The PDK used here is IHP SG13G2 with a modified .lib file: the timing, capacitance and power values were changed, while the .lef, .gds and wire RC files are unchanged. All results below are for the modified .lib, and differ from what the original PDK gives.

### src/rtl/key_cond_pkg.sv
// key_cond_pkg: shared types, default timing constants and width helper
// for the key_conditioner push-button conditioner.
package key_cond_pkg;

  // Debounce FSM states
  typedef enum logic {
    KC_STABLE = 1'b0,
    KC_SETTLE = 1'b1
  } kc_state_t;

  // Default timing at 50 MHz: 10 ms debounce, 500 ms first repeat, 100 ms repeat period
  localparam int unsigned KC_DEBOUNCE_DEFAULT      = 32'd500000;
  localparam int unsigned KC_REPEAT_DELAY_DEFAULT  = 32'd25000000;
  localparam int unsigned KC_REPEAT_PERIOD_DEFAULT = 32'd5000000;

  // Counter width able to index a given cycle count (never narrower than one bit)
  function automatic int unsigned kc_cnt_width(input int unsigned cycles);
    if (cycles <= 32'd2) begin
      return 32'd1;
    end else begin
      return $clog2(cycles);
    end
  endfunction

endpackage

### src/rtl/key_cond_channel.sv
// key_cond_channel: one key bit -- 2-flop synchroniser, polarity
// normalisation, debounce FSM and (optionally) the auto-repeat counter.
// Optional feature macro: KEY_COND_REPEAT_EN (auto-repeat strobe).
module key_cond_channel
  import key_cond_pkg::*;
#(
  parameter int unsigned DEBOUNCE_CYCLES = KC_DEBOUNCE_DEFAULT,
  parameter int unsigned ACTIVE_LOW      = 32'd1,
  parameter int unsigned REPEAT_DELAY    = KC_REPEAT_DELAY_DEFAULT,
  parameter int unsigned REPEAT_PERIOD   = KC_REPEAT_PERIOD_DEFAULT
) (
  input  logic clk,
  input  logic rst_n,
  input  logic i_raw,
  output logic o_level,
  output logic o_press,
  output logic o_release,
  output logic o_repeat
);

  localparam int unsigned    CW        = kc_cnt_width(DEBOUNCE_CYCLES);
  localparam logic [CW-1:0]  CNT_ZERO  = '0;
  localparam logic [CW-1:0]  CNT_ONE   = CW'(1);
  localparam logic [CW-1:0]  CNT_LAST  = CW'(DEBOUNCE_CYCLES - 32'd1);
  // Raw level meaning "not pressed"; the synchroniser resets to it so a key
  // held through reset is seen as a fresh press.
  localparam logic           SYNC_IDLE = (ACTIVE_LOW != 32'd0) ? 1'b1 : 1'b0;

  logic          r_sync1;
  logic          r_sync2;
  logic          w_s;
  kc_state_t     r_state;
  logic [CW-1:0] r_cnt;
  logic          r_level;
  logic          r_press;
  logic          r_release;

  // Two-flop synchroniser for the asynchronous raw key
  always_ff @(posedge clk or negedge rst_n) begin
    if (!rst_n) begin
      r_sync1 <= SYNC_IDLE;
      r_sync2 <= SYNC_IDLE;
    end else begin
      r_sync1 <= i_raw;
      r_sync2 <= r_sync1;
    end
  end

  // Normalised key: 1 = pressed regardless of board polarity
  assign w_s = r_sync2 ^ SYNC_IDLE;

  // Debounce FSM with registered level and press/release strobes
  always_ff @(posedge clk or negedge rst_n) begin
    if (!rst_n) begin
      r_state   <= KC_STABLE;
      r_cnt     <= CNT_ZERO;
      r_level   <= 1'b0;
      r_press   <= 1'b0;
      r_release <= 1'b0;
    end else begin
      r_press   <= 1'b0;
      r_release <= 1'b0;
      case (r_state)
        KC_STABLE: begin
          if (w_s != r_level) begin
            r_cnt   <= CNT_ONE;
            r_state <= KC_SETTLE;
          end else begin
            r_cnt   <= CNT_ZERO;
          end
        end
        KC_SETTLE: begin
          if (w_s == r_level) begin
            // Glitch: input went back before the window closed
            r_cnt   <= CNT_ZERO;
            r_state <= KC_STABLE;
          end else if (r_cnt == CNT_LAST) begin
            r_level   <= w_s;
            r_cnt     <= CNT_ZERO;
            r_state   <= KC_STABLE;
            r_press   <= w_s;
            r_release <= ~w_s;
          end else begin
            r_cnt <= r_cnt + CNT_ONE;
          end
        end
        default: begin
          r_cnt   <= CNT_ZERO;
          r_state <= KC_STABLE;
        end
      endcase
    end
  end

  assign o_level   = r_level;
  assign o_press   = r_press;
  assign o_release = r_release;

`ifdef KEY_COND_REPEAT_EN
  localparam int unsigned   RMAX      = (REPEAT_DELAY > REPEAT_PERIOD) ? REPEAT_DELAY : REPEAT_PERIOD;
  localparam int unsigned   RW        = kc_cnt_width(RMAX + 32'd1);
  localparam logic [RW-1:0] REP_ZERO  = '0;
  localparam logic [RW-1:0] REP_ONE   = RW'(1);
  localparam logic [RW-1:0] REP_MAX   = RW'(RMAX);
  localparam logic [RW-1:0] REP_DELAY = RW'(REPEAT_DELAY);
  localparam logic [RW-1:0] REP_PER   = RW'(REPEAT_PERIOD);

  logic          w_commit;
  logic          w_commit_press;
  logic          w_commit_release;
  logic [RW-1:0] w_rep_target;
  logic [RW-1:0] r_rep_cnt;
  logic          r_rep_first;
  logic          r_repeat;

  // Same-cycle view of the FSM committing a new level
  assign w_commit         = (r_state == KC_SETTLE) && (w_s != r_level) && (r_cnt == CNT_LAST);
  assign w_commit_press   = w_commit & w_s;
  assign w_commit_release = w_commit & ~w_s;
  assign w_rep_target     = r_rep_first ? REP_DELAY : REP_PER;

  // Auto-repeat: counts cycles since the last press/repeat strobe while held
  always_ff @(posedge clk or negedge rst_n) begin
    if (!rst_n) begin
      r_rep_cnt   <= REP_ZERO;
      r_rep_first <= 1'b0;
      r_repeat    <= 1'b0;
    end else begin
      r_repeat <= 1'b0;
      if (w_commit_press) begin
        r_rep_cnt   <= REP_ONE;
        r_rep_first <= 1'b1;
      end else if (w_commit_release || !r_level) begin
        // Release cycle and idle: no repeat, counter cleared
        r_rep_cnt   <= REP_ZERO;
        r_rep_first <= 1'b0;
      end else if (r_rep_cnt == w_rep_target) begin
        r_repeat    <= 1'b1;
        r_rep_cnt   <= REP_ONE;
        r_rep_first <= 1'b0;
      end else if (r_rep_cnt != REP_MAX) begin
        r_rep_cnt <= r_rep_cnt + REP_ONE;
      end else begin
        r_rep_cnt <= r_rep_cnt;
      end
    end
  end

  assign o_repeat = r_repeat;
`else
  assign o_repeat = 1'b0;
`endif

endmodule

### src/rtl/key_conditioner.sv
// key_conditioner: N independent debounced key channels for the DE2-115
// game inputs. Optional auto-repeat enabled by defining KEY_COND_REPEAT_EN.
module key_conditioner
  import key_cond_pkg::*;
#(
  parameter int unsigned CHANNELS        = 32'd4,
  parameter int unsigned DEBOUNCE_CYCLES = KC_DEBOUNCE_DEFAULT,
  parameter int unsigned ACTIVE_LOW      = 32'd1,
  parameter int unsigned REPEAT_DELAY    = KC_REPEAT_DELAY_DEFAULT,
  parameter int unsigned REPEAT_PERIOD   = KC_REPEAT_PERIOD_DEFAULT
) (
  input  logic                clk,
  input  logic                rst_n,
  input  logic [CHANNELS-1:0] keys_raw,
  output logic [CHANNELS-1:0] keys_level,
  output logic [CHANNELS-1:0] keys_press,
  output logic [CHANNELS-1:0] keys_release,
  output logic [CHANNELS-1:0] keys_repeat
);

  // One conditioner per key; the top only gathers the outputs
  for (genvar g = 0; g < CHANNELS; g++) begin : g_ch
    key_cond_channel #(
      .DEBOUNCE_CYCLES (DEBOUNCE_CYCLES),
      .ACTIVE_LOW      (ACTIVE_LOW),
      .REPEAT_DELAY    (REPEAT_DELAY),
      .REPEAT_PERIOD   (REPEAT_PERIOD)
    ) u_ch (
      .clk       (clk),
      .rst_n     (rst_n),
      .i_raw     (keys_raw[g]),
      .o_level   (keys_level[g]),
      .o_press   (keys_press[g]),
      .o_release (keys_release[g]),
      .o_repeat  (keys_repeat[g])
    );
  end

endmodule

### config.mk
export PLATFORM = ihp-sg13g2
export DESIGN_NAME = key_conditioner
export DESIGN_NICKNAME = d
export VERILOG_FILES = /design/src/rtl/key_cond_pkg.sv /design/src/rtl/key_cond_channel.sv /design/src/rtl/key_conditioner.sv
export SDC_FILE = /design/constraint.sdc
export NUM_CORES = 1
export LEC_CHECK = 0
export ABC_CLOCK_PERIOD_IN_PS = 3390
export BUFFER_PORTS_ARGS = -buffer_cell sg13g2_buf_4
export CORE_MARGIN = 24
export CORE_UTILIZATION = 46
export CTS_CLUSTER_SIZE = 8
export DETAILED_ROUTE_END_ITERATION = 6
export LIB_FILES = /design/modified/sg13g2_stdcell_typ_1p20V_25C.lib
export SLEW_MARGIN = 20
export SYNTH_ARGS = -nofsm -noshare
export SYNTH_HDL_FRONTEND = slang
export SYNTH_SLANG_ARGS = --single-unit
### constraint.sdc
create_clock -name clk -period 3.39 [get_ports clk]
set_input_delay 0.339 -clock clk [delete_from_list [all_inputs] [get_ports clk]]
set_output_delay 0.339 -clock clk [all_outputs]
set_load 0.02 [all_outputs]
### ihp-sg13g2_excerpts/config.mk
# Excerpt of ihp-sg13g2/config.mk
# The design's config.mk overrides what is set with ?=.
export DONT_USE_CELLS += \
sg13g2_lgcp_1 \
sg13g2_sighold \
sg13g2_slgcp_1 \
sg13g2_dfrbp_2
export IO_PLACER_V ?= Metal2
export IO_PLACER_H ?= Metal3
export CORE_MARGIN ?= 17.5
export PLACE_DENSITY ?= 0.65
export MIN_ROUTING_LAYER    ?= Metal2
export MAX_ROUTING_LAYER    ?= Metal5
### ihp-sg13g2_excerpts/tech.lef
# Excerpt of ihp-sg13g2/lef/sg13g2_tech.lef
LAYER Metal1
  TYPE ROUTING ;
  DIRECTION HORIZONTAL ;
  PITCH 0.42 ;
  WIDTH 0.16 ;
END Metal1
LAYER Metal2
  TYPE ROUTING ;
  DIRECTION VERTICAL ;
  PITCH 0.48 ;
  WIDTH 0.20 ;
END Metal2
LAYER Metal3
  TYPE ROUTING ;
  DIRECTION HORIZONTAL ;
  PITCH 0.42 ;
  WIDTH 0.20 ;
END Metal3
LAYER Metal4
  TYPE ROUTING ;
  DIRECTION VERTICAL ;
  PITCH 0.48 ;
  WIDTH 0.20 ;
END Metal4
LAYER Metal5
  TYPE ROUTING ;
  DIRECTION HORIZONTAL ;
  PITCH 0.42 ;
  WIDTH 0.20 ;
END Metal5
# Excerpt of ihp-sg13g2/lef/sg13g2_stdcell.lef
SITE CoreSite
  CLASS CORE ;
  SIZE 0.48 BY 3.78 ;
END CoreSite
### ihp-sg13g2_excerpts/setRC.tcl
# Excerpt of ihp-sg13g2/setRC.tcl
# kohm/um and pF/um, for estimates until the routed wires are extracted.
set_layer_rc -layer Metal2 -resistance 2.53519E-03 -capacitance 1.69121E-04
set_layer_rc -layer Metal3 -resistance 1.54329E-03 -capacitance 1.82832E-04
set_layer_rc -layer Metal4 -resistance 6.31424E-04 -capacitance 1.66454E-04
set_layer_rc -layer Metal5 -resistance 6.84051E-04 -capacitance 8.57431E-05
set_wire_rc -signal -resistance 2.07259E-03 -capacitance 1.73072E-04
set_wire_rc -clock -resistance 2.48603E-03 -capacitance 1.44812E-04
### ihp-sg13g2_excerpts/modified/cells.lib
/* Modified .lib (not the original IHP SG13G2 values) */
/* An excerpt, not the whole library; the values are the modified ones that the flow read. It holds,
   for a selection of cell families, the type with the most total area after synthesis of run 1. It
   also covers part of the worst setup path after layout of run 1. Delay tables are given for some
   arcs of that path, cut to the rows and columns near its slews and loads. Where several tables fit
   an arc's edges, the slowest sets its delay; tables that set no delay on this path are left out.
   Further tables are examples, with their first few index points only. Other cells, attributes and
   tables are omitted. */
/* /design/modified/sg13g2_stdcell_typ_1p20V_25C.lib (modified) */
library (sg13g2_stdcell_typ_1p20V_25C) {
  delay_model : table_lookup;
  capacitive_load_unit (1,pf);
  leakage_power_unit : "1pW";
  time_unit : "1ns";
  voltage_unit : "1V";
  input_threshold_pct_fall : 50;
  input_threshold_pct_rise : 50;
  nom_voltage : 1.2;
  output_threshold_pct_fall : 50;
  output_threshold_pct_rise : 50;
  slew_lower_threshold_pct_fall : 20;
  slew_lower_threshold_pct_rise : 20;
  slew_upper_threshold_pct_fall : 80;
  slew_upper_threshold_pct_rise : 80;
  power_lut_template (POWER_7x7ds1) {
    variable_1 : input_transition_time;
    variable_2 : total_output_net_capacitance;
  }
  lu_table_template (TIMING_DELAY_7x7ds1) {
    variable_1 : input_net_transition;
    variable_2 : total_output_net_capacitance;
  }
  power_lut_template (passive_POWER_7x1ds1) {
    variable_1 : input_transition_time;
  }
  cell (sg13g2_a21oi_1) {
    area : 9.072;
    cell_leakage_power : 61.8176;
    pin (Y) {
      direction : "output";
      function : "!((A1*A2)+B1)";
      timing () {
        related_pin : "A1";
        timing_sense : negative_unate;
        timing_type : combinational;
        cell_rise (TIMING_DELAY_7x7ds1) {
          index_1 ("0.0186, 0.0966, 0.174");
          index_2 ("0.001, 0.0234, 0.039");
          values ( \
            "0.0473793, 0.18049, 0.271423", \
            "0.0733743, 0.213274, 0.304635", \
            "0.087604, 0.240837, 0.333361" \
          );
        }
      }
    }
    pin (A1) {
      direction : "input";
      capacitance : 0.00373726;
      rise_capacitance : 0.00370254;
      fall_capacitance : 0.00377198;
    }
    pin (A2) {
      direction : "input";
      capacitance : 0.00378137;
      rise_capacitance : 0.00383882;
      fall_capacitance : 0.00372392;
    }
    pin (B1) {
      direction : "input";
      capacitance : 0.00356908;
      rise_capacitance : 0.00365651;
      fall_capacitance : 0.00348166;
    }
  }
  cell (sg13g2_and3_1) {
    area : 12.7008;
    cell_leakage_power : 65.9979;
    pin (X) {
      direction : "output";
      function : "(A*B*C)";
      timing () {
        related_pin : "A";
        timing_sense : positive_unate;
        timing_type : combinational;
        cell_rise (TIMING_DELAY_7x7ds1) {
          index_1 ("0.0186, 0.0966");
          index_2 ("0.001, 0.0234");
          values ( \
            "0.0899004, 0.165508", \
            "0.1217, 0.197818" \
          );
        }
      }
    }
    pin (A) {
      direction : "input";
      capacitance : 0.00245965;
      rise_capacitance : 0.00245274;
      fall_capacitance : 0.00246655;
    }
    pin (B) {
      direction : "input";
      capacitance : 0.00243898;
      rise_capacitance : 0.00247983;
      fall_capacitance : 0.00239812;
    }
    pin (C) {
      direction : "input";
      capacitance : 0.00244681;
      rise_capacitance : 0.00249931;
      fall_capacitance : 0.0023943;
    }
  }
  cell (sg13g2_buf_1) {
    area : 7.2576;
    cell_leakage_power : 60.6744;
    pin (X) {
      direction : "output";
      function : "A";
      timing () {
        related_pin : "A";
        timing_sense : positive_unate;
        timing_type : combinational;
        cell_rise (TIMING_DELAY_7x7ds1) {
          index_1 ("0.0186, 0.0966");
          index_2 ("0.001, 0.0234");
          values ( \
            "0.0740543, 0.171819", \
            "0.123632, 0.22235" \
          );
        }
      }
    }
    pin (A) {
      direction : "input";
      capacitance : 0.00237656;
      rise_capacitance : 0.00240737;
      fall_capacitance : 0.00234575;
    }
  }
  cell (sg13g2_dfrbpq_1) {
    area : 48.9888;
    cell_leakage_power : 413.518;
    pin (Q) {
      direction : "output";
      function : "IQ";
      timing () {
        related_pin : "CLK";
        timing_sense : non_unate;
        timing_type : rising_edge;
        cell_rise (TIMING_DELAY_7x7ds1) {
          index_1 ("0.0186, 0.0966, 0.174");
          index_2 ("0.0234, 0.039");
          values ( \
            "0.268083, 0.320495", \
            "0.314239, 0.366792", \
            "0.345152, 0.397692" \
          );
        }
      }
    }
    pin (CLK) {
      direction : "input";
      capacitance : 0.00249271;
      rise_capacitance : 0.00267242;
      fall_capacitance : 0.00228306;
      internal_power () {
        rise_power (passive_POWER_7x1ds1) {
          index_1 ("0.0186, 0.0966");
          values ( \
            "0.00916884, 0.00884821" \
          );
        }
      }
    }
    pin (D) {
      direction : "input";
      capacitance : 0.00127766;
      rise_capacitance : 0.00126858;
      fall_capacitance : 0.00128675;
    }
    pin (RESET_B) {
      direction : "input";
      capacitance : 0.00457799;
      rise_capacitance : 0.00458693;
      fall_capacitance : 0.00457054;
    }
    ff (IQ,IQN) {
      clear : "RESET_B'";
      clocked_on : "CLK";
      next_state : "D";
    }
  }
  cell (sg13g2_inv_1) {
    area : 5.4432;
    cell_leakage_power : 42.8422;
    pin (Y) {
      direction : "output";
      function : "!(A)";
      timing () {
        related_pin : "A";
        timing_sense : negative_unate;
        timing_type : combinational;
        cell_rise (TIMING_DELAY_7x7ds1) {
          index_1 ("0.0186, 0.0966, 0.174");
          index_2 ("0.001, 0.0234, 0.039");
          values ( \
            "0.0250889, 0.103574, 0.156327", \
            "0.0485967, 0.155402, 0.210257", \
            "0.0603403, 0.196457, 0.257709" \
          );
        }
      }
    }
    pin (A) {
      direction : "input";
      capacitance : 0.00335492;
      rise_capacitance : 0.00341546;
      fall_capacitance : 0.00329438;
    }
  }
  cell (sg13g2_mux2_1) {
    area : 18.144;
    cell_leakage_power : 135.486;
    pin (X) {
      direction : "output";
      function : "(!S*A0)+(S*A1)";
      timing () {
        related_pin : "S";
        timing_sense : negative_unate;
        timing_type : combinational;
        when : "(A0 * !A1)";
        cell_fall (TIMING_DELAY_7x7ds1) {
          index_1 ("0.174, 0.3294, 0.6408");
          index_2 ("0.001, 0.0234");
          values ( \
            "0.170074, 0.228055", \
            "0.196928, 0.254991", \
            "0.236207, 0.294291" \
          );
        }
      }
    }
    pin (A0) {
      direction : "input";
      capacitance : 0.00289177;
      rise_capacitance : 0.00293593;
      fall_capacitance : 0.0028476;
    }
    pin (A1) {
      direction : "input";
      capacitance : 0.00299999;
      rise_capacitance : 0.00304398;
      fall_capacitance : 0.00295601;
    }
    pin (S) {
      direction : "input";
      capacitance : 0.00525232;
      rise_capacitance : 0.00530045;
      fall_capacitance : 0.00520419;
    }
  }
  cell (sg13g2_nand4_1) {
    area : 10.8864;
    cell_leakage_power : 53.1116;
    pin (Y) {
      direction : "output";
      function : "!(A*B*C*D)";
      timing () {
        related_pin : "D";
        timing_sense : negative_unate;
        timing_type : combinational;
        cell_fall (TIMING_DELAY_7x7ds1) {
          index_1 ("0.0966, 0.174, 0.3294");
          index_2 ("0.0234, 0.039, 0.0648");
          values ( \
            "0.313184, 0.445927, 0.665061", \
            "0.338511, 0.471835, 0.690935", \
            "0.382336, 0.519012, 0.739727" \
          );
        }
      }
    }
    pin (A) {
      direction : "input";
      capacitance : 0.00272748;
      rise_capacitance : 0.00275735;
      fall_capacitance : 0.0026976;
    }
    pin (B) {
      direction : "input";
      capacitance : 0.00285982;
      rise_capacitance : 0.00295163;
      fall_capacitance : 0.00276801;
    }
    pin (C) {
      direction : "input";
      capacitance : 0.00287762;
      rise_capacitance : 0.0029815;
      fall_capacitance : 0.00277373;
    }
    pin (D) {
      direction : "input";
      capacitance : 0.00284937;
      rise_capacitance : 0.00296521;
      fall_capacitance : 0.00273355;
    }
  }
  cell (sg13g2_nor2_1) {
    area : 7.2576;
    cell_leakage_power : 71.3142;
    pin (Y) {
      direction : "output";
      function : "!(A+B)";
      internal_power () {
        related_pin : "B";
        rise_power (POWER_7x7ds1) {
          index_1 ("0.0186, 0.0966");
          index_2 ("0.001, 0.0234, 0.039");
          values ( \
            "0.00214703, 0.00254861, 0.00255102", \
            "0.00206685, 0.00230515, 0.00233929" \
          );
        }
      }
    }
    pin (A) {
      direction : "input";
      capacitance : 0.00325353;
      rise_capacitance : 0.00322303;
      fall_capacitance : 0.00328402;
    }
    pin (B) {
      direction : "input";
      capacitance : 0.00312339;
      rise_capacitance : 0.00320226;
      fall_capacitance : 0.00304451;
    }
  }
  cell (sg13g2_nor4_1) {
    area : 10.8864;
    pin (Y) {
      direction : "output";
      function : "!(A+B+C+D)";
      timing () {
        related_pin : "C";
        timing_sense : negative_unate;
        timing_type : combinational;
        cell_rise (TIMING_DELAY_7x7ds1) {
          index_1 ("0.0186, 0.0966");
          index_2 ("0.001, 0.0234");
          values ( \
            "0.0986077, 0.368193", \
            "0.122782, 0.394291" \
          );
        }
      }
    }
    pin (A) {
      direction : "input";
      capacitance : 0.00319582;
      rise_capacitance : 0.00315907;
      fall_capacitance : 0.00323257;
    }
    pin (B) {
      direction : "input";
      capacitance : 0.00321321;
      rise_capacitance : 0.00320344;
      fall_capacitance : 0.00322297;
    }
    pin (C) {
      direction : "input";
      capacitance : 0.00318039;
      rise_capacitance : 0.0031952;
      fall_capacitance : 0.00316557;
    }
    pin (D) {
      direction : "input";
      capacitance : 0.00303087;
      rise_capacitance : 0.00312917;
      fall_capacitance : 0.00293258;
    }
  }
  cell (sg13g2_o21ai_1) {
    area : 9.072;
    cell_leakage_power : 108.91;
    pin (Y) {
      direction : "output";
      function : "!((A1+A2)*B1)";
      timing () {
        related_pin : "A1";
        timing_sense : negative_unate;
        timing_type : combinational;
        cell_rise (TIMING_DELAY_7x7ds1) {
          index_1 ("0.0186, 0.0966, 0.174");
          index_2 ("0.001, 0.0234");
          values ( \
            "0.0782046, 0.261644", \
            "0.111558, 0.299557", \
            "0.133244, 0.332005" \
          );
        }
      }
    }
    pin (A1) {
      direction : "input";
      capacitance : 0.00286582;
      rise_capacitance : 0.00294455;
      fall_capacitance : 0.00278708;
    }
    pin (A2) {
      direction : "input";
      capacitance : 0.00283951;
      rise_capacitance : 0.00299841;
      fall_capacitance : 0.00268061;
    }
    pin (B1) {
      direction : "input";
      capacitance : 0.00272819;
      rise_capacitance : 0.00280468;
      fall_capacitance : 0.00265169;
    }
  }
  cell (sg13g2_or4_1) {
    area : 14.5152;
    cell_leakage_power : 84.3941;
    pin (X) {
      direction : "output";
      function : "(A+B+C+D)";
      timing () {
        related_pin : "A";
        timing_sense : positive_unate;
        timing_type : combinational;
        cell_rise (TIMING_DELAY_7x7ds1) {
          index_1 ("0.0186, 0.0966");
          index_2 ("0.001, 0.0234, 0.039");
          values ( \
            "0.0709275, 0.144051, 0.190445", \
            "0.116162, 0.189124, 0.235534" \
          );
        }
      }
    }
    pin (A) {
      direction : "input";
      capacitance : 0.00323481;
      rise_capacitance : 0.00325127;
      fall_capacitance : 0.00321835;
    }
    pin (B) {
      direction : "input";
      capacitance : 0.00312144;
      rise_capacitance : 0.00316531;
      fall_capacitance : 0.00307757;
    }
    pin (C) {
      direction : "input";
      capacitance : 0.00308049;
      rise_capacitance : 0.00314421;
      fall_capacitance : 0.00301677;
    }
    pin (D) {
      direction : "input";
      capacitance : 0.00297786;
      rise_capacitance : 0.00310821;
      fall_capacitance : 0.00284751;
    }
  }
  cell (sg13g2_tielo) {
    area : 7.2576;
    cell_leakage_power : 31.8164;
    pin (L_LO) {
      direction : "output";
      function : "0";
    }
  }
  cell (sg13g2_xnor2_1) {
    area : 14.5152;
    cell_leakage_power : 136.337;
    pin (Y) {
      direction : "output";
      function : "!(A^B)";
      timing () {
        related_pin : "A";
        timing_sense : non_unate;
        timing_type : combinational;
        cell_rise (TIMING_DELAY_7x7ds1) {
          index_1 ("0.0186, 0.0966");
          index_2 ("0.001, 0.0234");
          values ( \
            "0.0543961, 0.186415", \
            "0.0819378, 0.218583" \
          );
        }
      }
      internal_power () {
        related_pin : "B";
        rise_power (POWER_7x7ds1) {
          index_1 ("0.0186, 0.0966");
          index_2 ("0.001, 0.0234, 0.039");
          values ( \
            "0.00572736, 0.00570355, 0.00557361", \
            "0.00548458, 0.00559809, 0.0055705" \
          );
        }
      }
    }
    pin (A) {
      direction : "input";
      capacitance : 0.0047223;
      rise_capacitance : 0.00475018;
      fall_capacitance : 0.00469442;
    }
    pin (B) {
      direction : "input";
      capacitance : 0.00427418;
      rise_capacitance : 0.00429207;
      fall_capacitance : 0.00425629;
    }
  }
}
(results with the modified .lib)
* Use of the excerpt's cells after synthesis of run 1
Cells by type:
- dfrbpq_1 | number 100, area of all instances 4898.9 µm²
- xnor2_1 | number 46, area of all instances 667.7 µm²
- nor2_1 | number 60, area of all instances 435.5 µm²
- nand4_1 | number 24, area of all instances 261.3 µm²
- nor4_1 | number 24, area of all instances 261.3 µm²
- buf_1 | number 28, area of all instances 203.2 µm²
- inv_1 | number 35, area of all instances 190.5 µm²
- mux2_1 | number 8, area of all instances 145.2 µm²
- a21oi_1 | number 8, area of all instances 72.6 µm²
- or4_1 | number 5, area of all instances 72.6 µm²
- and3_1 | number 5, area of all instances 63.5 µm²
- o21ai_1 | number 3, area of all instances 27.2 µm²
- tielo | number 1, area of all instances 7.3 µm²
- other types (16) | number 146, area of all instances 1522.3 µm²
- all cells | number 493, area of all instances 8828.9 µm²

* Cell delays on the worst setup path of the routed design of run 1
With extracted wires. A load is pins plus wire; the timer also models wire resistance, so a delay can differ from the table's value at that load.
Start of the path: path kind register -> register, clock arrival at the launching flip-flop 0.5383 ns
Arcs:
- dfrbpq_1 | pins CLK to Q, edges rise to rise, input wire delay 0.0000 ns, input transition 0.0584 ns, fanout 6, load 0.0253 pF, arc delay 0.2980 ns
- nand4_1 | pins D to Y, edges rise to fall, input wire delay 0.0004 ns, input transition 0.1316 ns, fanout 8, load 0.0351 pF, arc delay 0.4242 ns
- nor4_1 | pins A to Y, edges fall to rise, input wire delay 0.0005 ns, input transition 0.4353 ns, fanout 2, load 0.0115 pF, arc delay 0.3307 ns
- mux2_1 | pins S to X, edges rise to fall, input wire delay 0.0001 ns, input transition 0.2852 ns, fanout 1, load 0.0055 pF, arc delay 0.2010 ns
- nor4_1 | pins C to Y, edges fall to rise, input wire delay 0.0001 ns, input transition 0.0364 ns, fanout 1, load 0.0021 pF, arc delay 0.1170 ns
At the end point: arrival 1.9102 ns, required time 3.7663 ns, setup slack 1.8561 ns

(results with the modified .lib)
==> summary.md, run 1 <==
| Metric | Value |
|---|---|
| Crit path max-delay family | simple AND/OR/NAND/NOR gates |
| Initial antenna violation count | 0 |
| Worst-Margin Slew | 0.4426 ns |
| Critical Path Stages | 4 |
| Largest net degree at the start of global routing | 17 |
| Routability cong. | 0.4670 |
| Slowest-stage cell, CP | nand4_1 |
| Post-synthesis sequential area ratio | 55.49% |
| CTS buffer count | 17 |
| Clk Latency, worst-skew pair | 0.54 ns |
| Vias in the first global route | 3,386 |
| Setup Viol. Count Final | 0 |
| Worst path buffer plus inverter count | 0 |
| TAP cells | 0 |
| CP startpoint | g_ch[3].u_ch.r_cnt[0] |
| Post-Route Skew | 0.007398 ns |
| # rows | 36 |
| Routed len/inst | 22.24 um |
| # fillers | 1,040 |
| Chip height | 186.5 um |
| Critical Path Source Type | flop |
| Clock Tree Buf Depth | 2 |
| FF-to-FF Start | g_ch[3].u_ch.r_cnt[0] |
| FF-to-FF path depth | 4 |
| Pre-CTS setup slack | 1.694 ns |
| Ys flop type | dfrbpq_1 |
| First drt pass iteration count | 4 |
| Number of distinct library cells after synthesis | 29 |
| Initial Util | 46.93% |
| Peak VDD IR | 2.981 mV |
| CORE AREA | 0.01881 sq mm |
| DRT antenna net count | 0 |
| Pleak | 361.3 nW |
| PortBufs | 17 |
| Die Footprint | 0.03480 sq mm |
| Hold_ws | 0.08019 ns |
| Overall Global Routing Usage | 4.874% |
| CTS tree | done |
| Critical Path, Cell by Cell | nand4_1 -> nor4_1 -> mux2_1 -> nor4_1 |
| Syn. warnings | 1 |
| Root Buffer | buf_4 |
| Final #Nets | 530 |
| Data arrival time of the worst path | 1.91 ns |
| Worst EP required | 3.77 ns |
| Fin crit period | 1.534 ns |
| CP Capture Type | flop |
| Fin. Hold Viols | 0 |
| Placed Area | 0.008979 sq mm |
| Syn Area/Cell | 17.91 sq um |
| GRT overflow | 0 |
| First-pass GRT wire length | 20,090 um |
| CP Capture Point | g_ch[3].u_ch.r_cnt[17] |
| Worst setup path class | reg -> reg |
| Clock slew at reported path FFs | 0.06 ns |
| Worst reg2reg setup slack | 1.86 ns |
| Clk sinks | 100 |
| Antenna Cells | 0 |
| Fin area | 0.009546 sq mm |
| Fmax | 651.9 MHz |
| Iter 0 DRT Violations | 152 |
| Synthesized area | 0.008829 sq mm |
| Worst R2R End | g_ch[3].u_ch.r_cnt[17] |
| Layout area overhead | 8.118% |
| Final WL | 11,880 um |
| Crit-path max FO | 8 |
| Crit path top cell by count | nor4_1 |
| Violated checks | max-fanout violations |
| PwrDens | 202.5 mW/mm^2 |
| Ratio of cells with drive above 1 in the final layout | 10.11% |
| Min-delay worst type | in -> async |
| Outcome | finished, violations left |
| Max_slew headroom | 82.35% |
| RSZ-0062 raised after global routing | false |
| Max Cap Viol | 0 |
| Max stage delay on crit path | 0.42 ns |
| Final Cycle Share | 45.25% |
| Worst setup margin | 1.856 ns |
| Num ports | 22 |
| #FFs+latches synth | 100 |
| Final slew viol count | 0 |
| Placed wire-length estimate | 8734 um |
| Cell count after synthesis | 493 |
| # DRC | 0 |
| Vias | 3,310 |
| Number of vias per cell | 6.199 |
| Die width | 186.5 um |
| Pins over their fanout limit | 1 |
| Sum Neg Setup Slack | 0 ns |
| H-tree Lvls | 4 |
## per-stage QoR
stage	power [W]	std cells	util (%)
2_1_floorplan	0.001367	496	-
3_3_place_gp	0.001388	501	47.73
3_5_place_dp	0.001390	501	47.73
4_1_cts	0.001947	534	50.74
5_1_grt	0.001998	534	50.74
6_report	0.001933	534	50.74
## power breakdown
group	total, W	switching [W]	internal (W)
logic	0.0000400	0.0000293	0.0000107
registers	0.00133	0.00000823	0.00132
clock network	0.000566	0.000281	0.000285
## routing by layer
| layer | global-route usage (%) | routed length, um | vias to the layer above |
|---|---|---|---|
| Metal5 | 0 | 0 | - |
| Metal4 | 0 | 104 | 0 |
| Metal3 | 7.808 | 5268 | 29 |
| Metal2 | 12.17 | 6504 | 1475 |
| Metal1 | - | - | 1806 |
## synth_stat cells, drive strengths merged, types with 4 or more instances
library cell / n / area, sq um
a21oi: 8 / 72.58
and2: 5 / 45.36
and3: 5 / 63.50
and4: 4 / 58.06
buf: 41 / 332.0
dfrbpq: 100 / 4899
inv: 35 / 190.5
mux2: 8 / 145.2
nand2: 18 / 130.6
nand2b: 4 / 36.29
nand3: 18 / 163.3
nand4: 24 / 261.3
nor2: 60 / 435.5
nor2b: 8 / 72.58
nor3: 42 / 402.8
nor4: 27 / 326.6
or2: 4 / 36.29
or4: 5 / 72.58
xnor2: 46 / 667.7
xor2: 19 / 275.8
## cells by family after synthesis
| group | share of synthesized area, % |
|---|---|
| buf+inv | 5.919 |
| mux | 1.644 |
| flops | 55.49 |
| compound gates | 1.911 |
| simple gates | 24.27 |
| other cells | 0.08220 |
| xor+xnor | 10.69 |
## cells in the final DEF, fill, tap and decap left out, types with 3 or more instances in the layout
| cell type | instances |
|---|---|
| a21oi_1 | 8 |
| a221oi_1 | 3 |
| and2_1 | 5 |
| and3_1 | 5 |
| and4_1 | 4 |
| buf_1 | 27 |
| buf_2 | 14 |
| buf_4 | 18 |
| buf_8 | 16 |
| dfrbpq_1 | 100 |
| dlygate4sd3_1 | 4 |
| inv_1 | 35 |
| mux2_1 | 8 |
| nand2_1 | 18 |
| nand2b_1 | 4 |
| nand3_1 | 18 |
| nand4_1 | 24 |
| nor2_1 | 60 |
| nor2b_1 | 8 |
| nor3_1 | 39 |
| nor3_2 | 3 |
| nor4_1 | 24 |
| nor4_2 | 3 |
| o21ai_1 | 3 |
| or2_1 | 4 |
| or3_1 | 3 |
| or4_1 | 5 |
| tielo | 4 |
| xnor2_1 | 46 |
| xor2_1 | 19 |
## worst reg2reg max path, stage delays in order (launching register included)
cell      delay (ns)
dfrbpq_1        0.30
nand4_1         0.42
nor4_1          0.33
mux2_1          0.20
nor4_1          0.12
## layout make-up
class | count | area [sq um] | share of cell area [%]
Clock buffer | 29 | 500.8 | 5.246
Inverter | 35 | 190.5 | 1.996
Multi-Input combinational cell | 316 | 3400 | 35.62
Sequential cell | 100 | 4899 | 51.32
Tie cell | 4 | 29.03 | 0.3041
Timing Repair Buffer | 50 | 526.2 | 5.512
## flip-flops by register name (all words and copies together) (netlist names)
| name | count |
|---|---|
| g_ch.u_ch.o_press | 4 |
| g_ch.u_ch.o_level | 4 |
| g_ch.u_ch.o_release | 4 |
| g_ch.u_ch.r_sync2 | 4 |
| g_ch.u_ch.r_sync1 | 4 |
| g_ch.u_ch.r_cnt | 76 |
| g_ch.u_ch.r_state | 4 |
## worst min-delay path by stage
stage                                        to  depth (start not counted)  slack [ns]            startpoint
final                     g_ch[2].u_ch.r_cnt[6]                          1        0.08                 rst_n
after global routing      g_ch[2].u_ch.r_cnt[7]                          1        0.04                 rst_n
after CTS                 g_ch[2].u_ch.r_cnt[6]                          1        0.07                 rst_n
after detailed placement   g_ch[2].u_ch.r_sync2                          0        0.23  g_ch[2].u_ch.r_sync1
after global placement     g_ch[3].u_ch.r_sync2                          0        0.23  g_ch[3].u_ch.r_sync1
after floorplan            g_ch[0].u_ch.r_sync2                          0        0.22  g_ch[0].u_ch.r_sync1
## repair_timing
action,CTS,global route
setup buffers,0,0
gates resized for setup,0,0
setup endpoints to repair,0,0
hold buffers,4,0
endpoints found under the hold margin,4,0
Power figures use the tool's default switching activity.
==> run 2: changes to the inputs <==
--- a/config.mk
+++ b/config.mk
@@ -5,13 +5,15 @@
 export SDC_FILE = /design/constraint.sdc
 export NUM_CORES = 1
 export LEC_CHECK = 0
-export ABC_CLOCK_PERIOD_IN_PS = 3390
+export ABC_AREA = 1
+export ABC_CLOCK_PERIOD_IN_PS = 1500
 export BUFFER_PORTS_ARGS = -buffer_cell sg13g2_buf_4
 export CORE_MARGIN = 24
 export CORE_UTILIZATION = 46
 export CTS_CLUSTER_SIZE = 8
 export DETAILED_ROUTE_END_ITERATION = 6
 export LIB_FILES = /design/modified/sg13g2_stdcell_typ_1p20V_25C.lib
+export PLACE_DENSITY = 0.65
 export SLEW_MARGIN = 20
 export SYNTH_ARGS = -nofsm -noshare
 export SYNTH_HDL_FRONTEND = slang
==> constraint.sdc (replaced) <==
create_clock -name clk -period 1.5 [get_ports clk]
set_input_delay 0.15 -clock clk [delete_from_list [all_inputs] [get_ports clk]]
set_output_delay 0.15 -clock clk [all_outputs]
set_load 0.02 [all_outputs]
(results with the modified .lib)
==> run 2 against run 1 <==
  * The run ends with max-fanout violations, negative setup slack unresolved
  * Critical path depth increased by 12
  * Count of clock-buffer cells in the layout unchanged
  * Worst hold slack improved by 0.0040 ns
  * Synthesized cell count decreased by 1.8%
  * Routed wire length increased by 0.75%
  * Combinational power increased to 2.8 times the previous value
  * Global-route usage increased by 0.38 points
  * Utilization increased by 6.8 points
  * Largest power group unchanged
  * Sequential cell count unchanged
==> summary.md, run 2 <==
| Metric | Value |
|---|---|
| Overall power | 0.004387 W (+130%) |
| TAP cells | 0 (unchanged) |
| Number of distinct library cells after synthesis | 24 (-17%) |
| Fmax | 570.1 MHz (-13%) |
| Pleak | 293.4 nW (-19%) |
| Cell count after synthesis | 484 (-1.8%) |
| Max stage delay on crit path | 0.25 ns (-0.17 ns) |
| Routed len/inst | 19.21 um (-14%) |
| Synth top cells by count | 100 x dfrbpq_1, 96 x nor2_1, 77 x inv_1 |
| # fillers | 928 (-11%) |
| Synth top area share | 60.76% (+5.3 points) |
| Post-synthesis sequential area ratio | 60.76% (+5.3 points) |
| Clock Tree Buf Depth | 2 (unchanged) |
| #FFs+latches synth | 100 (unchanged) |
| Overall Global Routing Usage | 5.250% (+0.38 points) |
| Chip height | 180.4 um (-3.3%) |
| Clock slew at reported path FFs | 0.06 ns (about the same) |
| Max FFs per register | 76 (unchanged) |
| Number of vias per cell | 5.485 (-12%) |
| Ratio of cells with drive above 1 in the final layout | 23.11% (+13 points) |
| Vias | 3,417 (+3.2%) |
| Synth area leaders | dfrbpq_1 61%, nor2_1 8.6%, nor3_1 7.7% |
| Critical Path Source Type | flop |
| Slowest-stage cell, CP | dfrbpq_2 |
| Core Util, Final | 57.52% (+6.8 points) |
| CTS tree | done |
| WL Metal3 | 5110 um (-3.0%) |
| Cell with the most instances after synthesis | dfrbpq_1 |
| Placed Area | 0.008829 sq mm (-1.7%) |
| Final slew viol count | 0 (unchanged) |
| Worst setup path class | reg -> reg |
| Antenna Cells | 0 (unchanged) |
| Syn. warnings | 1 (unchanged) |
| Largest net degree at the start of global routing | 17 (unchanged) |
| Pins over their fanout limit | 1 (unchanged) |
| Vias in the first global route | 3,580 (+5.7%) |
| Commonest non-fill, non-tap cell in the layout | buf_1 |
| Setup Viol. Count Final | 23 (+23) |
| First drt pass iteration count | 4 (unchanged) |
| Post-Route Skew | 0.006711 ns (-0.0006875 ns) |
| CORE AREA | 0.01696 sq mm (-9.8%) |
| Final WL | 11,970 um (+0.75%) |
| Crit path top cell by count | nand2_2 |
| Routability cong. | 0.4906 (+5.1%) |
| Max Cap Viol | 0 (unchanged) |
| Synthesized area | 0.008063 sq mm (-8.7%) |
| Data arrival time of the worst path | 2.16 ns (+0.25 ns) |
| Layout area overhead | 21.02% |
| PwrDens | 449.6 mW/mm^2 (+120%) |
| # DRC | 0 (unchanged) |
| # rows | 34 (-5.6%) |
| Crit-path max FO | 5 (-3) |
| Min-delay worst type | in -> async |
| Fin crit period | 1.754 ns (+0.2203 ns) |
| Outcome | finished, violations left |
| Violated checks | max-fanout violations, negative setup slack |
| Die Footprint | 0.03254 sq mm (-6.5%) |
| Clk sinks | 100 (unchanged) |
| Worst setup margin | -0.2542 ns (-2.110 ns) |
| FF/Latch Area | 0.004915 sq mm (+0.33%) |
| Iter 0 DRT Violations | 128 (-16%) |
| RSZ-0062 raised after global routing | true |
| Peak VDD IR | 3.989 mV (+34%) |
| Final #Nets | 619 (+17%) |
| CP Capture Type | flop |
| Fin area | 0.009758 sq mm (+2.2%) |
| Worst path buffer plus inverter count | 0 (unchanged) |
| Num ports | 22 (unchanged) |
| Placed wire-length estimate | 8479 um (-2.9%) |
| First-pass GRT wire length | 20,510 um (+2.1%) |
| Root Buffer | buf_4 |
| Largest area contributor in the synthesized netlist | dfrbpq_1 |
| Max_slew headroom | 88.02% (+5.7 points) |
| Critical Path, Cell by Cell | nand2_2 -> nor2b_2 -> nand2_2 -> nor2b_2 -> nand2_2 -> nor2b_2 -> nand2_2 -> nor3_2 -> nand2_2 -> nor2b_2 -> nand2_2 -> nor3_2 -> nand2_2 -> nor2b_2 -> nor2_2 -> nor2_1 |
| GRT overflow | 0 (unchanged) |
| Metal2 wire length | 6671 um (+2.6%) |
| Initial antenna violation count | 0 (unchanged) |
| Clk Latency, worst-skew pair | 0.55 ns (about the same) |
| DR WL Metal4 | 162 um (+56%) |
| Final Cycle Share | 116.9% (+72 points) |
| H-tree Lvls | 4 (unchanged) |
| Syn Area/Cell | 16.66 sq um (-7.0%) |
| Ys flop type | dfrbpq_1 |
| Initial Util | 47.53% (+0.60 points) |
| Worst-Margin Slew | 0.3004 ns (-0.1422 ns) |
| Commonest cells after routing, fill and taps aside | 93 x buf_1, 91 x dfrbpq_1, 84 x nor2_1, 66 x inv_1, 56 x nor3_1 |
| Die width | 180.4 um (-3.3%) |
| DRT antenna net count | 0 (unchanged) |
| PortBufs | 17 (unchanged) |
| Multi-input logic area | 0.002756 sq mm (-19%) |
| Fin. Hold Viols | 0 (unchanged) |
| CTS buffer count | 17 (unchanged) |
| Worst EP required | 1.91 ns (-1.86 ns) |
| Largest reg by FF count | g_ch.u_ch.r_cnt |
| Crit path max-delay family | simple AND/OR/NAND/NOR gates |
-- run 2: cell count changes after synthesis, moves of 8 or more --
| cell | previous run | this run |
|---|---|---|
| xor2_1 | 19 | 0 |
| nor2_1 | 60 | 96 |
| nor4_1 | 24 | 12 |
| mux2_1 | 8 | 0 |
| nor3_1 | 39 | 68 |
| inv_1 | 35 | 77 |
| nor2b_2 | 0 | 8 |
| nand2_2 | 0 | 10 |
| xnor2_1 | 46 | 5 |
| nand4_1 | 24 | 7 |
| buf_1 | 28 | 19 |
| buf_2 | 11 | 0 |
-- run 2: cell families (layout without fill, tap and decap cells) --
logic type	after synthesis	in the layout	synth area share, %
AOI/OAI and AO/OA	13	13	1.463
xor gates and xnor gates	5	5	0.9001
buffers and inverters	97	233	6.998
DFF	100	100	60.76
other	1	4	0.09001
and+or+nand+nor	268	268	29.79
-- run 2: through the flow --
step / worst slack, ns / std cells / hold WS (ns) / setup TNS (ns)
after floorplan: -0.2106 / 487 / 0.2118 / -2.017
after global placement: -0.1332 / 565 / 0.2241 / -1.397
after detailed placement: -0.2142 / 565 / 0.2236 / -2.473
after CTS: -0.1828 / 630 / 0.07920 / -2.455
after global routing: -0.3990 / 623 / 0.06733 / -6.998
final: -0.2542 / 623 / 0.08421 / -2.774
-- run 2: power breakdown --
| group | internal, W | switching (W) |
|---|---|---|
| Sequential | 0.00298 | 0.00000938 |
| Combinational | 0.0000305 | 0.0000825 |
| Clock | 0.000644 | 0.000636 |
| Total | 0.00366 | 0.000728 |
-- run 2: final timing paths --
path | startpoint | to | slack (ns) | cells past startpoint
worst max-delay path | g_ch[3].u_ch.r_cnt[1] | g_ch[3].u_ch.r_cnt[18] | -0.25 | 16
worst min-delay path | rst_n | g_ch[2].u_ch.r_cnt[14] | 0.08 | 2
worst max register to register | g_ch[3].u_ch.r_cnt[1] | g_ch[3].u_ch.r_cnt[18] | -0.25 | 16
worst min register to register | g_ch[3].u_ch.r_sync1 | g_ch[3].u_ch.r_sync2 | 0.24 | 0
max in group asynchronous | rst_n | g_ch[3].u_ch.r_cnt[2] | 0.94 | 3
min in group clk | g_ch[3].u_ch.r_sync1 | g_ch[3].u_ch.r_sync2 | 0.24 | 0
-- run 2: metal layers --
layer | part of all wire (%) | track usage [%] | vias up
Metal5 | 0.17 | 0 | -
Metal3 | 43 | 8.113 | 37
Metal2 | 56 | 13.48 | 1486
Metal1 | - | - | 1892
Metal4 | 1.4 | 0 | 2
-- run 2: final cells by class --
type | count | area share (%)
sequential | 100 | 50.37
multi-input combinational | 286 | 28.24
timing repair buffer | 126 | 11.34
clock buffer | 29 | 5.132
inverter | 78 | 4.611
tie | 4 | 0.2975
-- run 2: timing repair --
| item | in CTS | in global routing |
|---|---|---|
| setup buffers | 33 | 12 |
| pin swaps | 14 | 13 |
| gates resized for setup | 21 | 28 |
| endpoints found under the hold margin | 4 | 0 |
| endpoints found under the setup margin | 22 | 43 |
| hold buffers | 4 | 0 |
